<file path="src/rtl/note_scheduler.sv">
// note_scheduler: spawns, moves and judges falling notes across the drum lanes
module note_scheduler #(
  parameter int LANES      = 5,
  parameter int BAND_Y     = 384,
  parameter int WINDOW     = 16,
  parameter int STEP       = 8,
  parameter int BEAT_TICKS = 4,
  parameter int SONG_LEN   = 256,
  parameter int ADDR_W     = 8,
  parameter int MAX_MISS   = 3
) (
  input  logic                  clk,
  input  logic                  reset,
  input  logic                  run,
  input  logic                  tick,
  input  logic [LANES-1:0]      buttons,
  output logic [ADDR_W-1:0]     pat_addr,
  input  logic [LANES-1:0]      pat_data,
  output logic [LANES-1:0]      note_active,
  output logic [10*LANES-1:0]   note_y,
  output logic [2:0]            hit_count,
  output logic                  miss_pulse,
  output logic [2:0]            miss_count,
  output logic                  lost,
  output logic                  song_done
);
  localparam int BW = BEAT_TICKS > 1 ? $clog2(BEAT_TICKS) : 1;
  localparam logic [9:0] ZLO = 10'(BAND_Y - WINDOW);
  localparam logic [10:0] ZHI = 11'(BAND_Y + WINDOW);
  typedef enum logic [1:0] {IDLE, PLAY, LOST, DONE} state_t;
  state_t state, state_n;
  logic [BW-1:0] beat_cnt, beat_cnt_n;
  logic [ADDR_W-1:0] pat_addr_n;
  logic fetched_all, fetched_all_n, live, beat;
  logic [LANES-1:0] prev, press, hit, miss, active_n;
  logic [9:0] y [LANES];
  logic [9:0] y_n [LANES];
  logic [3:0] hc, mc, miss_sum;
  logic [2:0] miss_total_n;
  genvar g;
  generate
    for (g = 0; g < LANES; g++) begin : g_y
      assign note_y[10*g +: 10] = y[g];
    end
  endgenerate
  assign lost = state == LOST;
  assign song_done = state == DONE;
  // per-lane judge, then move/miss, then spawn; plus beat, fetch and state decisions
  always_comb begin
    live = state == PLAY && run;
    press = buttons & ~prev & {LANES{live}};
    beat = live && tick && beat_cnt == '0 && !fetched_all;
    hc = '0;
    mc = '0;
    for (int i = 0; i < LANES; i++) begin
      hit[i] = press[i] && note_active[i] && y[i] >= ZLO && {1'b0, y[i]} <= ZHI;
      active_n[i] = note_active[i] && !hit[i];
      miss[i] = live && tick && active_n[i] && ({1'b0, y[i]} + 11'(STEP) > ZHI);
      y_n[i] = (live && tick && active_n[i] && !miss[i]) ? y[i] + 10'(STEP) : y[i];
      active_n[i] = active_n[i] && !miss[i];
      y_n[i] = (beat && pat_data[i] && !active_n[i]) ? 10'd0 : y_n[i];
      active_n[i] = active_n[i] || (beat && pat_data[i]);
      hc = hc + 4'(hit[i]);
      mc = mc + 4'(miss[i]);
    end
    miss_sum = {1'b0, miss_count} + mc;
    miss_total_n = miss_sum > 4'd7 ? 3'd7 : miss_sum[2:0];
    beat_cnt_n = (live && tick) ? (beat_cnt == BW'(BEAT_TICKS - 1) ? '0 : beat_cnt + 1'b1) : beat_cnt;
    fetched_all_n = fetched_all || (beat && pat_addr == ADDR_W'(SONG_LEN - 1));
    pat_addr_n = (beat && pat_addr != ADDR_W'(SONG_LEN - 1)) ? pat_addr + 1'b1 : pat_addr;
    state_n = (state == IDLE && run) ? PLAY :
              (live && miss_total_n >= 3'(MAX_MISS)) ? LOST :
              (live && fetched_all_n && active_n == '0) ? DONE : state;
  end
  // state and lane registers; loss wipes every lane on the same edge
  always_ff @(posedge clk or posedge reset) begin
    if (reset) begin
      state <= IDLE;
      prev <= '0;
      pat_addr <= '0;
      beat_cnt <= '0;
      fetched_all <= 1'b0;
      note_active <= '0;
      hit_count <= '0;
      miss_pulse <= 1'b0;
      miss_count <= '0;
      for (int i = 0; i < LANES; i++) y[i] <= '0;
    end else begin
      state <= state_n;
      prev <= buttons;
      pat_addr <= pat_addr_n;
      beat_cnt <= beat_cnt_n;
      fetched_all <= fetched_all_n;
      note_active <= state_n == LOST ? '0 : active_n;
      hit_count <= hc[2:0];
      miss_pulse <= |miss;
      miss_count <= miss_total_n;
      for (int i = 0; i < LANES; i++) y[i] <= y_n[i];
    end
  end
endmodule

</file>
<file path="config.mk">
export PLATFORM = ihp-sg13g2
export DESIGN_NAME = note_scheduler
export DESIGN_NICKNAME = d
export VERILOG_FILES = /design/src/rtl/note_scheduler.sv
export SDC_FILE = /design/constraint.sdc
export NUM_CORES = 1
export LEC_CHECK = 0
export CORE_MARGIN = 20
export CORE_UTILIZATION = 40
export CTS_CLUSTER_SIZE = 5
export DETAILED_ROUTE_END_ITERATION = 10
export DONT_BUFFER_PORTS = 1
export MAX_ROUTING_LAYER = Metal4
export PLACE_DENSITY = 0.52
export SETUP_SLACK_MARGIN = 0.5
export SLEW_MARGIN = 20
export SYNTH_ARGS = -nofsm -noshare
export SYNTH_HDL_FRONTEND = slang
export SYNTH_SLANG_ARGS = --single-unit
</file>
<file path="constraint.sdc">
create_clock -name clk -period 4.57 [get_ports clk]
set_clock_uncertainty 0.05 [all_clocks]
set_input_delay 0.2285 -clock clk [delete_from_list [all_inputs] [get_ports clk]]
set_output_delay 0.2285 -clock clk [all_outputs]
set_load 0.02 [all_outputs]
</file>
# After elaboration in Yosys (flattened, before gate mapping)
# Cells that the tools add are included.
[word_totals]
wordCells = 169
reg_bits = 80
input_bits = 14
[op_classes]
n_addsub = 21
bitwise_logic = 3
muxes = 16
n_reduce_logical = 91
eq_ne = 7
n_lt_le_gt_ge = 17
[ops]
columns = ["cell", "count"]
rows = [
  ["$mux 10", 10],
  ["$logic_and 1x1->1", 60],
  ["$add 10x4->11 const B", 5],
  ["$gt 11x9->1 const B", 5],
  ["$add 10x4->10 const B", 5],
  ["$ge 10x9->1 const B", 5],
  ["$le 10x9->1 const B", 5],
  ["$logic_not 1->1", 16],
  ["$and 5x5->5", 2],
  ["$reduce_bool 2->1", 5],
  ["$add 8x1->8 const B", 1],
  ["$eq 2x2->1 const B", 4],
  ["$eq 8x8->1 const B", 1],
  ["$mux 2", 4],
  ["$ne 8x8->1 const B", 1],
  ["$add 2x1->3", 2],
  ["$add 3x1->3", 2],
  ["$logic_or 1x1->1", 6],
  ["$logic_not 5->1", 1],
  ["$mux 5", 1],
  ["$not 5->5", 1],
  ["$reduce_or 5->1", 1],
  ["$add 1x1->2", 2],
  ["$add 3x1->4", 1],
  ["8 further kinds", 9],
]

# Longest topological paths before layout
# Gate-level depths: netlist of run 1.
[depth]
depth_word = 23
ltp_mapped = 13

# Worst setup path after synthesis of run 1
# No wires, ideal clock.
[synth_path]
path_kind = "reg-to-reg"
startpoint = "reg y (netlist bit note_y[5])"
endpoint = "reg miss_count[1]"
setup_time_ns = 0.118
n_path_buf = 3
stages_incl_launch_ff = 13
arrival_ns = 1.714
path_slack_ns = 2.688
synth_period_minus_slack_ns = 1.882
cell_sequence = "dfrbpq_1 buf_8 nor2_2 and3_1 o21ai_1 buf_4 a221oi_1 xor2_1 xnor2_1 and2_1 buf_8 or4_2 and4_1"
[synth_via]
elab_chain_len = 14
[synth_rtl]
columns = ["item", "line", "text"]
rows = [
  ["from (decl)", "36", "logic [9:0] y [LANES];"],
  ["branches (longest 6 deep; another with $add 10x4->11)", "-", ""],
  ["$logic_and 1x1->1 (*)", "58", "miss[i] = live && tick && active_n[i] && ({1'b0, y[i]} + 11'(STEP) > ZHI);"],
  ["$add 1x1->2 (*)", "64", "mc = mc + 4'(miss[i]);"],
  ["$add 2x1->3 (*)", "64", ""],
  ["$add 3x1->4 (*)", "64", ""],
  ["$add 4x1->4 (*)", "64", ""],
  ["$add 3x4->4 (*)", "66", "miss_sum = {1'b0, miss_count} + mc;"],
  ["$gt 4x3->1", "67", "miss_total_n = miss_sum > 4'd7 ? 3'd7 : miss_sum[2:0];"],
  ["$mux 3 (*)", "67", ""],
  ["net miss_total_n[1]", "39", "logic [2:0] miss_total_n;"],
  ["to (signal assigned)", "97", "miss_count <= miss_total_n;"],
  ["to (decl)", "23", "output logic [2:0] miss_count,"],
]
# Mark *: on every way through the listed nets, which the timed path passes.
# A chain may end at the register's enable or synchronous reset.

# Worst setup path after layout of run 1
[layout_path]
startpoint = "reg state[0]"
endpoint = "reg pat_addr[5]"
[layout_via]
elab_chain_len = 6
[layout_rtl]
columns = ["item", "line", "text"]
rows = [
  ["from (decl)", "31", "state_t state, state_n;"],
  ["from (signal assigned)", "89", "state <= state_n;"],
  ["$eq 2x1->1", "50", "live = state == PLAY && run;"],
  ["$logic_and 1x1->1", "50", ""],
  ["$logic_and 1x1->1 (3 in series)", "52", "beat = live && tick && beat_cnt == '0 && !fetched_all;"],
  ["$logic_and 1x1->1", "70", "pat_addr_n = (beat && pat_addr != ADDR_W'(SONG_LEN - 1)) ? pat_addr + 1'b1 : pat_addr;"],
  ["to (signal assigned)", "91", "pat_addr <= pat_addr_n;"],
  ["to (decl)", "17", "output logic [ADDR_W-1:0] pat_addr,"],
]
# Every way passes these cells.

==> impl_metrics.json, run 1 <==
{
  "port-buffer-count": 0,
  "synthCells": 442,
  "crit_family": "simple AND/OR/NAND/NOR gates",
  "firstDrtPassIters": 4,
  "rsz0062_at_grt": "no",
  "cts_num_sinks": 65,
  "max_cap_violations": 0,
  "grt_pass1_vias": 3151,
  "yosysTopAreaCell": "dfrbpq_1",
  "antenna_found_initial": 0,
  "tightest_slew_ps": 383,
  "ys.flop_type": "dfrbpq_1",
  "multi_input_area_mm2": 0.00319,
  "rows": 33,
  "fill_cells": 1001,
  "ys_seq_elements": 65,
  "tns_ps": 0,
  "finalNonFillerCells": 473,
  "synthDistinctLibCells": 36,
  "synth_area_leaders": "dfrbpq_1 47%, nor2_1 6.1%, xnor2_1 5.9%, nand2_1 4.4%, xor2_1 3.0%",
  "r2r_slack_ps": 2330,
  "cpMaxStageDelayCell": "nor4_1",
  "place_congestion": 0.661,
  "nWellTaps": 0,
  "peakVddDrop_v": 0.00197,
  "synth_area_mm2": 0.00683,
  "power.leakage_nw": 587,
  "overflow": 0,
  "synth_most_common_cell": "dfrbpq_1",
  "finalCriticalPeriod_ps": 2240,
  "drc": 0,
  "fp.dieW_um": 171,
  "synthTopCellsByCount": "65 x dfrbpq_1, 57 x nor2_1, 41 x nand2_1, 28 x xnor2_1, 26 x inv_1",
  "post-cts-setup-buffers": 0,
  "violations": "fanout limit",
  "grt_use_total_pct": 8.94,
  "numCtsBuffers": 17,
  "crit_path_max_incr_delay_ps": 310,
  "ant_nets": 0,
  "place_inst": 436,
  "cts.clk_slew.worst_paths_ps": 30,
  "clockBufferDepth": 2,
  "dieArea_mm2": 0.0291,
  "endpoint_kind": "flop",
  "drt_iter0_drc": 91,
  "fmax_mhz": 447,
  "ys_warn_count": 1,
  "grt_pass1_wl_mm": 20.8,
  "io_pins": 86,
  "drive_gt1_share_pct": 5.92,
  "place_hpwl_mm": 10.3,
  "crit_chain": "nand3b_1 -> nor2_1 -> inv_1 -> nor4_1 -> buf_1 -> nor2b_1 -> nand3_1 -> nor2_1 -> nand2_1 -> xnor2_1",
  "cts_root_buffer": "buf_4",
  "hold_buffers": 5,
  "grt_max_degree": 17,
  "wl_per_cell_um": 28.0,
  "relSlewSlack_pct": 84.7,
  "startpoint_type": "flop",
  "critPathMaxFanout": 8,
  "hp-class": "in2reg",
  "p_per_area_mw_per_mm2": 170,
  "initial_core_util_pct": 42.1,
  "via_count": 2954,
  "antenna_cells": 0,
  "final_nets": 474,
  "core_mm2": 0.0162,
  "synth_top_area_share_pct": 46.6,
  "finalSetupViolCount": 0,
  "die_h_um": 171,
  "wl_mm": 13.2,
  "timing.hold.ws_ps": 46.6,
  "seq_area_mm2": 0.00318,
  "area_delta_synth_final_pct": 6.26,
  "syn_avg_cell_area_um2": 15.5,
  "via_per_inst": 6.25,
  "crit_arrival_ps": 2400,
  "clock_latency_ps": 340,
  "hold_violations": 0,
  "finalCritPeriodShare_pct": 49.0,
  "cts_tree": "done",
  "slew_violations": 0,
  "synth-seq-area-share_pct": 46.6,
  "status": "finished with violations",
  "cp_common_cell": "nor2_1",
  "criticalPathCategory": "reg2reg",
  "htreeDepth": 4,
  "crit_buf_inv": 2,
  "cts_resized": 0,
  "crit_required_ps": 4730,
  "drv_fanout": 1
}
==> cells in the final DEF, fill, tap and decap left out <==
| master | instances |
|---|---|
| a21o_1 | 7 |
| a21oi_1 | 17 |
| a21oi_2 | 1 |
| a221oi_1 | 5 |
| a22oi_1 | 2 |
| and2_1 | 20 |
| and3_1 | 11 |
| and4_1 | 8 |
| buf_1 | 12 |
| buf_4 | 1 |
| buf_8 | 16 |
| dfrbpq_1 | 65 |
| dlygate4sd3_1 | 5 |
| inv_1 | 41 |
| mux2_1 | 1 |
| nand2_1 | 41 |
| nand2_2 | 2 |
| nand2b_1 | 7 |
| nand3_1 | 19 |
| nand3b_1 | 4 |
| nand4_1 | 11 |
| nor2_1 | 57 |
| nor2_2 | 3 |
| nor2b_1 | 11 |
| nor3_1 | 15 |
| nor3_2 | 1 |
| nor4_1 | 9 |
| nor4_2 | 1 |
| o21ai_1 | 16 |
| or2_1 | 3 |
| or2_2 | 2 |
| or4_1 | 1 |
| or4_2 | 1 |
| tielo | 15 |
| xnor2_1 | 28 |
| xor2_1 | 14 |
==> flip-flops by register name (all words and copies together) (netlist names) <==
register,cells
note_active,5
miss_count,3
hit_count,3
beat_cnt,2
fetched_all,1
pat_addr,8
miss_pulse,1
note_y,35
prev,5
state,2
==> power breakdown <==
| group | internal (mW) | switching [mW] |
|---|---|---|
| logic | 0.00464 | 0.0157 |
| clock network | 0.274 | 0.179 |
| registers | 0.758 | 0.000690 |
| total | 1.04 | 0.196 |
==> per-layer routing <==
layer | wire length, um | track usage, % | up-vias
Metal2 | 6580 | 14.8 | 1375
Metal5 | 0 | - | -
Metal4 | 162 | 0 | 0
Metal3 | 6500 | 11.3 | 31
Metal1 | - | - | 1548
==> metrics by stage <==
| step | power [mW] | setup slack, ps | cell area, um^2 | util (%) |
|---|---|---|---|---|
| finish | 1.23 | 2330 | 7260 | 44.8 |
| detailed placement | 0.784 | 2340 | 6710 | 41.3 |
| CTS | 1.24 | 2320 | 7260 | 44.8 |
| global route | 1.27 | 2120 | 7260 | 44.8 |
| global placement | 0.783 | 2330 | 6710 | 41.3 |
| floorplan | 0.783 | 2690 | 6940 | - |
==> final cells by class <==
| class | count | share of cell area (%) |
|---|---|---|
| Tie cell | 15 | 1.50 |
| Multi-Input combinational cell | 318 | 43.9 |
| Timing Repair Buffer | 17 | 2.32 |
| Inverter | 26 | 1.95 |
| Clock inverter | 15 | 1.12 |
| Clock buffer | 17 | 5.40 |
| Sequential cell | 65 | 43.8 |
==> cells by family (layout without fill, tap and decap cells) <==
| family | Yosys count | after routing | share of synthesized area, % |
|---|---|---|---|
| DFF | 65 | 65 | 46.6 |
| and+or+nand+nor | 227 | 227 | 30.2 |
| muxes | 1 | 1 | 0.265 |
| xor gates and xnor gates | 42 | 42 | 8.92 |
| AOI/OAI and AO/OA | 48 | 48 | 7.27 |
| buffers and inverters | 58 | 75 | 6.69 |
| other | 1 | 15 | 0.106 |
==> path summary, 6_finish.rpt <==
path,depth (start not counted),startpoint,to
min in group asynchronous,1,reset,note_y[24]
worst max-delay path,10,state[0],pat_addr[5]
max in group asynchronous,5,reset,miss_count[2]
worst min register to register,1,beat_cnt[0],beat_cnt[0]
worst min-delay path,3,pat_data[2],note_active[2]
worst max register to register,10,state[0],pat_addr[5]
==> worst reg2reg max path: cells and delay by family, from the launching register on <==
family                 cells  stage delay, ps
AND/OR/NAND/NOR            7            1360
buffers and inverters      2             380
flip-flops                 1             220
XOR/XNOR                   1             100
Note: power is estimated with default switching activity, not from simulation.
==> inputs of run 2 (changes only) <==
==> constraint.sdc (replaced) <==
create_clock -name clk -period 2.2 [get_ports clk]
set_clock_uncertainty 0.05 [all_clocks]
set_input_delay 0.11 -clock clk [delete_from_list [all_inputs] [get_ports clk]]
set_output_delay 0.11 -clock clk [all_outputs]
set_load 0.02 [all_outputs]
==> run 2 against run 1 <==
Compared with the run above: the run still ends with fanout limit unresolved; sequential power is 110% higher; count of clock-buffer cells in the layout stayed put; critical path type unchanged; non-clock buffer count is 71 higher; combinational power grew to 2.6 times the previous value; sequential cell count stayed put; highest routed layer unchanged; global-route usage is 0.49 points higher.
==> impl_metrics.json, run 2 (synthesis gave the netlist of run 1 again) <==
{
  "fill_cells": 988,
  "grt_pass1_wl_mm": 22.0,
  "relSlewSlack_pct": 90.3,
  "cts.clk_slew.worst_paths_ps": 40,
  "via_count": 3267,
  "drv_fanout": 1,
  "metal3_wirelength_mm": 6.70,
  "via_per_inst": 6.01,
  "cts_num_sinks": 65,
  "grt_pass1_vias": 3398,
  "cts_root_buffer": "buf_4",
  "grt_use_total_pct": 9.42,
  "place_congestion": 0.667,
  "drt_iter0_drc": 133,
  "r2r_slack_ps": 330,
  "largest_reg_flops": 35,
  "hold_violations": 0,
  "htreeDepth": 4,
  "critPathMaxFanout": 4,
  "startpoint_type": "flop",
  "tns_ps": 0,
  "r2r_start": "note_y[3]",
  "p_per_area_mw_per_mm2": 314,
  "grt_max_degree": 17,
  "clock_latency_ps": 330,
  "max_cap_violations": 0,
  "wl_mm": 14.2,
  "overflow": 0,
  "place_inst": 453,
  "timing.hold.ws_ps": 57.8,
  "metal4_wirelength_um": 477,
  "place_hpwl_mm": 10.4,
  "nWellTaps": 0,
  "drc": 0,
  "hold_end": "beat_cnt[1]",
  "numCtsBuffers": 17,
  "clockBufferDepth": 2,
  "reg2reg_depth": 13,
  "final_common_cell": "buf_1",
  "finalNonFillerCells": 544,
  "power.leakage_nw": 539,
  "endpoint_kind": "flop",
  "rows": 33,
  "tightest_slew_ps": 243,
  "initial_core_util_pct": 42.1,
  "hold_start": "run",
  "criticalPathCategory": "reg2reg",
  "die_h_um": 171,
  "firstDrtPassIters": 4,
  "ant_nets": 0,
  "dieArea_mm2": 0.0291,
  "fmax_mhz": 535,
  "r2r_end": "note_active[3]",
  "cts_tree": "done",
  "finalSetupViolCount": 0,
  "rsz0062_at_grt": "yes",
  "area_delta_synth_final_pct": 18.7,
  "slew_violations": 0,
  "hp-class": "in2reg",
  "port-buffer-count": 0,
  "fp.dieW_um": 171,
  "peakVddDrop_v": 0.00631,
  "crit_required_ps": 2350,
  "antenna_cells": 0,
  "drive_gt1_share_pct": 17.8,
  "wl_per_cell_um": 26.2,
  "finalCritPeriodShare_pct": 85.0,
  "core_mm2": 0.0162,
  "status": "finished with violations",
  "violations": "fanout limit",
  "crit_arrival_ps": 2020,
  "wl_metal2_mm": 7.07,
  "final_nets": 545,
  "io_pins": 86,
  "hold_depth": 5,
  "mostFrequentLayoutCells": "60 x buf_1, 48 x nor2_1, 46 x dfrbpq_1, 40 x inv_1, 39 x nand2_1",
  "finalCriticalPeriod_ps": 1870,
  "antenna_found_initial": 0
}
## run 2: changes by cell type in the layout (fill, tap and decap cells not counted), moves of 7 or more
cell / delta
buf_1: +48
dfrbpq_1: -19
dfrbpq_2: +19
buf_2: +11
nor2_1: -9
nor2_2: +9
nor2b_1: -8
nor2b_2: +8
dlygate4sd3_1: +7
## run 2: layer usage
metal   vias to the layer above  global-route usage [%]  part of all wire, %
Metal5                        -                       -                    0
Metal4                        0                   0.284                  3.3
Metal3                       78                    11.7                   47
Metal2                     1489                    15.5                   50
Metal1                     1700                       -                    -
## run 2: worst max-delay path by stage
stage | startpoint | end | cells after the start
finish | note_y[3] | note_active[3] | 13
global route | note_y[4] | note_active[2] | 13
CTS | note_y[4] | miss_count[0] | 11
detailed placement | note_y[4] | miss_count[1] | 9
global placement | note_y[4] | miss_count[1] | 9
floorplan | note_y[5] | miss_count[1] | 12
## run 2: layout make-up
class	count	area, um^2	share of cell area [%]
sequential	65	3220	39.7
inverter	26	143	1.77
clock buffer	17	392	4.83
tie	15	109	1.34
multi-input combinational	318	3340	41.2
clock inverter	15	81.6	1.01
timing repair buffer	88	831	10.2
## run 2: worst max-delay path, stage by stage, from the launching register on
cell      delay, ps
dfrbpq_2        240
nand2_2          80
and3_1          110
o21ai_1         100
buf_2           100
buf_1            80
buf_8            80
nand4_1         150
buf_2           130
a21o_1          120
nand2_2          60
nand4_1         160
and4_2          190
nor3_2           90
## run 2: what timing repair did
action / 4_1_cts / 5_1_grt
gates resized for setup: 27 / 37
pin swaps: 19 / 28
setup buffers: 28 / 19
hold buffers: 11 / 1
endpoints found under the setup margin: 50 / 50
hold endpoints to repair: 39 / 1
## run 2: stage by stage
stage | area (um^2) | utilization, % | total power [mW] | setup slack, ps
after floorplan | 6940 | - | 1.63 | 330
after global placement | 6830 | 42.1 | 1.63 | 252
after detailed placement | 6830 | 42.1 | 1.63 | 191
after CTS | 7800 | 48.1 | 2.57 | 414
after global routing | 8120 | 50.0 | 2.64 | 186
final | 8120 | 50.0 | 2.55 | 330
## run 2: power by group
part	internal [mW]	switching (mW)
Sequential	1.58	0.00123
Combinational	0.0164	0.0362
Clock	0.568	0.354
==> inputs of run 3 (changes only) <==
--- a/config.mk
+++ b/config.mk
@@ -11,7 +11,7 @@
 export DETAILED_ROUTE_END_ITERATION = 10
 export DONT_BUFFER_PORTS = 1
 export MAX_ROUTING_LAYER = Metal4
-export PLACE_DENSITY = 0.52
+export PLACE_DENSITY = 0.54
 export SETUP_SLACK_MARGIN = 0.5
 export SLEW_MARGIN = 20
 export SYNTH_ARGS = -nofsm -noshare
==> constraint.sdc (replaced) <==
create_clock -name clk -period 1.7 [get_ports clk]
set_clock_uncertainty 0.05 [all_clocks]
set_input_delay 0.085 -clock clk [delete_from_list [all_inputs] [get_ports clk]]
set_output_delay 0.085 -clock clk [all_outputs]
set_load 0.02 [all_outputs]
==> run 3 against run 2 <==
Compared with the run above: clock power increased by 33%; count of clock-buffer cells in the layout is the same; sequential cell count unchanged; largest power group unchanged; first-iteration DRC count up 20%; critical path type unchanged; the flow finishes with violations (fanout limit, setup timing).
==> impl_metrics.json, run 3 (synthesis gave the netlist of run 1 again) <==
{
  "crit_family": "compound AO/OA/AOI/OAI gates",
  "largest_reg_flops": 35,
  "status": "finished with violations",
  "drv_fanout": 1,
  "max_cap_violations": 0,
  "wl_metal2_mm": 8.08,
  "rows": 33,
  "antenna_cells": 0,
  "grt_pass1_vias": 3617,
  "grt_use_total_pct": 9.98,
  "ant_nets": 0,
  "finalCriticalPeriod_ps": 1750,
  "drc": 0,
  "place_congestion": 0.636,
  "place_hpwl_mm": 11.6,
  "metal4_wirelength_um": 364,
  "fmax_mhz": 570,
  "hold_violations": 0,
  "post-route-worst-setup-slack_ps": -55.0,
  "relSlewSlack_pct": 90.3,
  "drt_iter0_drc": 159,
  "place_inst": 529,
  "slew_violations": 0,
  "power.leakage_nw": 495,
  "crit_required_ps": 1850,
  "place_area_mm2": 0.00757,
  "final_common_cell": "buf_1",
  "timing.hold.ws_ps": 55.0,
  "via_per_inst": 5.65,
  "htreeDepth": 4,
  "fill_cells": 931,
  "hp-class": "in2reg",
  "multi_input_area_mm2": 0.00352,
  "die_h_um": 171,
  "metal3_wirelength_mm": 6.83,
  "area_delta_synth_final_pct": 32.6,
  "mostFrequentLayoutCells": "127 x buf_1, 47 x dfrbpq_1, 38 x nor2_2, 36 x inv_1, 28 x xnor2_1",
  "peakVddDrop_v": 0.00477,
  "dp_slack_ps": -97.7,
  "wl_per_cell_um": 24.4,
  "io_pins": 86,
  "core_mm2": 0.0162,
  "seq_area_mm2": 0.00322,
  "highest_layer": "Metal4",
  "p_per_area_mw_per_mm2": 368,
  "cts_root_buffer": "buf_4",
  "via_count": 3534,
  "crit_chain": "nand3b_1 -> nor3_2 -> a21oi_1 -> a221oi_1 -> xor2_1 -> xnor2_1 -> buf_1 -> a21o_1 -> a21o_1 -> a221oi_1",
  "wl_mm": 15.3,
  "r2r_slack_ps": -50,
  "cts_tree": "done",
  "cpMaxStageDelayCell": "xor2_1",
  "firstDrtPassIters": 4,
  "clockBufferDepth": 2,
  "antenna_found_initial": 0,
  "overflow": 0,
  "finalCritPeriodShare_pct": 103,
  "rsz0062_at_grt": "yes",
  "crit_path_max_incr_delay_ps": 200,
  "finalSetupViolCount": 8,
  "crit_buf_inv": 1,
  "crit_arrival_ps": 1900,
  "finalNonFillerCells": 626,
  "startpoint_type": "flop",
  "nWellTaps": 0,
  "violations": "fanout limit, setup timing",
  "numCtsBuffers": 17,
  "cts.clk_slew.worst_paths_ps": 30,
  "dieArea_mm2": 0.0291,
  "final_nets": 627,
  "critPathMaxFanout": 4,
  "stdcell_area_mm2": 0.00906,
  "grt_max_degree": 17,
  "clock_latency_ps": 340,
  "initial_core_util_pct": 42.1,
  "drive_gt1_share_pct": 25.7,
  "criticalPathCategory": "reg2reg",
  "fp.dieW_um": 171,
  "grt_pass1_wl_mm": 23.4,
  "endpoint_kind": "flop",
  "tightest_slew_ps": 242,
  "tns_ps": -181,
  "cts_num_sinks": 65,
  "port-buffer-count": 0
}
-- run 3: changes by cell type in the layout (fill, tap and decap cells not counted), sizes merged --
cell,before,now
buf,93,175
-- run 3: worst reg2reg max path, stage by stage, from the launching register on --
cell      delay, ps
dfrbpq_2        180
nand3b_1        170
nor3_2          140
a21oi_1         100
a221oi_1        170
xor2_1          200
xnor2_1         160
buf_1           100
a21o_1          120
a21o_1          110
a221oi_1        120
-- run 3: power breakdown --
group / internal (mW) / total (mW) / switching, mW
logic: 0.0221 / 0.0688 / 0.0466
registers: 2.04 / 2.04 / 0.00149
clock network: 0.736 / 1.23 / 0.491
total: 2.80 / 3.34 / 0.539
-- run 3: area by class of cell --
cell class                 count  share of cell area [%]
tie                           15                    1.20
multi-input combinational    318                    38.8
inverter                      26                    1.78
timing repair buffer         170                    17.5
clock buffer                  17                    4.32
sequential                    65                    35.5
clock inverter                15                   0.901
-- run 3: stage by stage --
stage               utilization [%]  power [mW]
floorplan                         -        2.10
global placement               46.7        2.11
detailed placement             46.7        2.11
CTS                            53.6        3.36
global route                   55.9        3.45
finish                         55.9        3.34
-- run 3: final timing paths --
kind | endpoint | cells after the start | start
max | miss_count[0] | 10 | state[1]
max reg2reg | miss_count[0] | 10 | state[1]
min in group asynchronous | pat_addr[7] | 2 | reset
min reg2reg | note_y[19] | 2 | note_y[19]
min | hit_count[0] | 5 | run
max in group asynchronous | note_y[3] | 4 | reset
-- run 3: per-layer routing --
metal / vias to the layer above / track usage, %
Metal4: 0 / 0
Metal3: 78 / 11.8
Metal1: 1871 / -
Metal2: 1585 / 17.6
Metal5: - / -
-- run 3: what timing repair did --
action | CTS | global route
hold buffers | 12 | 0
cloned | 0 | 0
setup buffers | 39 | 14
hold endpoints to repair | 48 | 0
endpoints found under the setup margin | 58 | 59
gates resized for setup | 37 | 56
pin swaps | 49 | 33
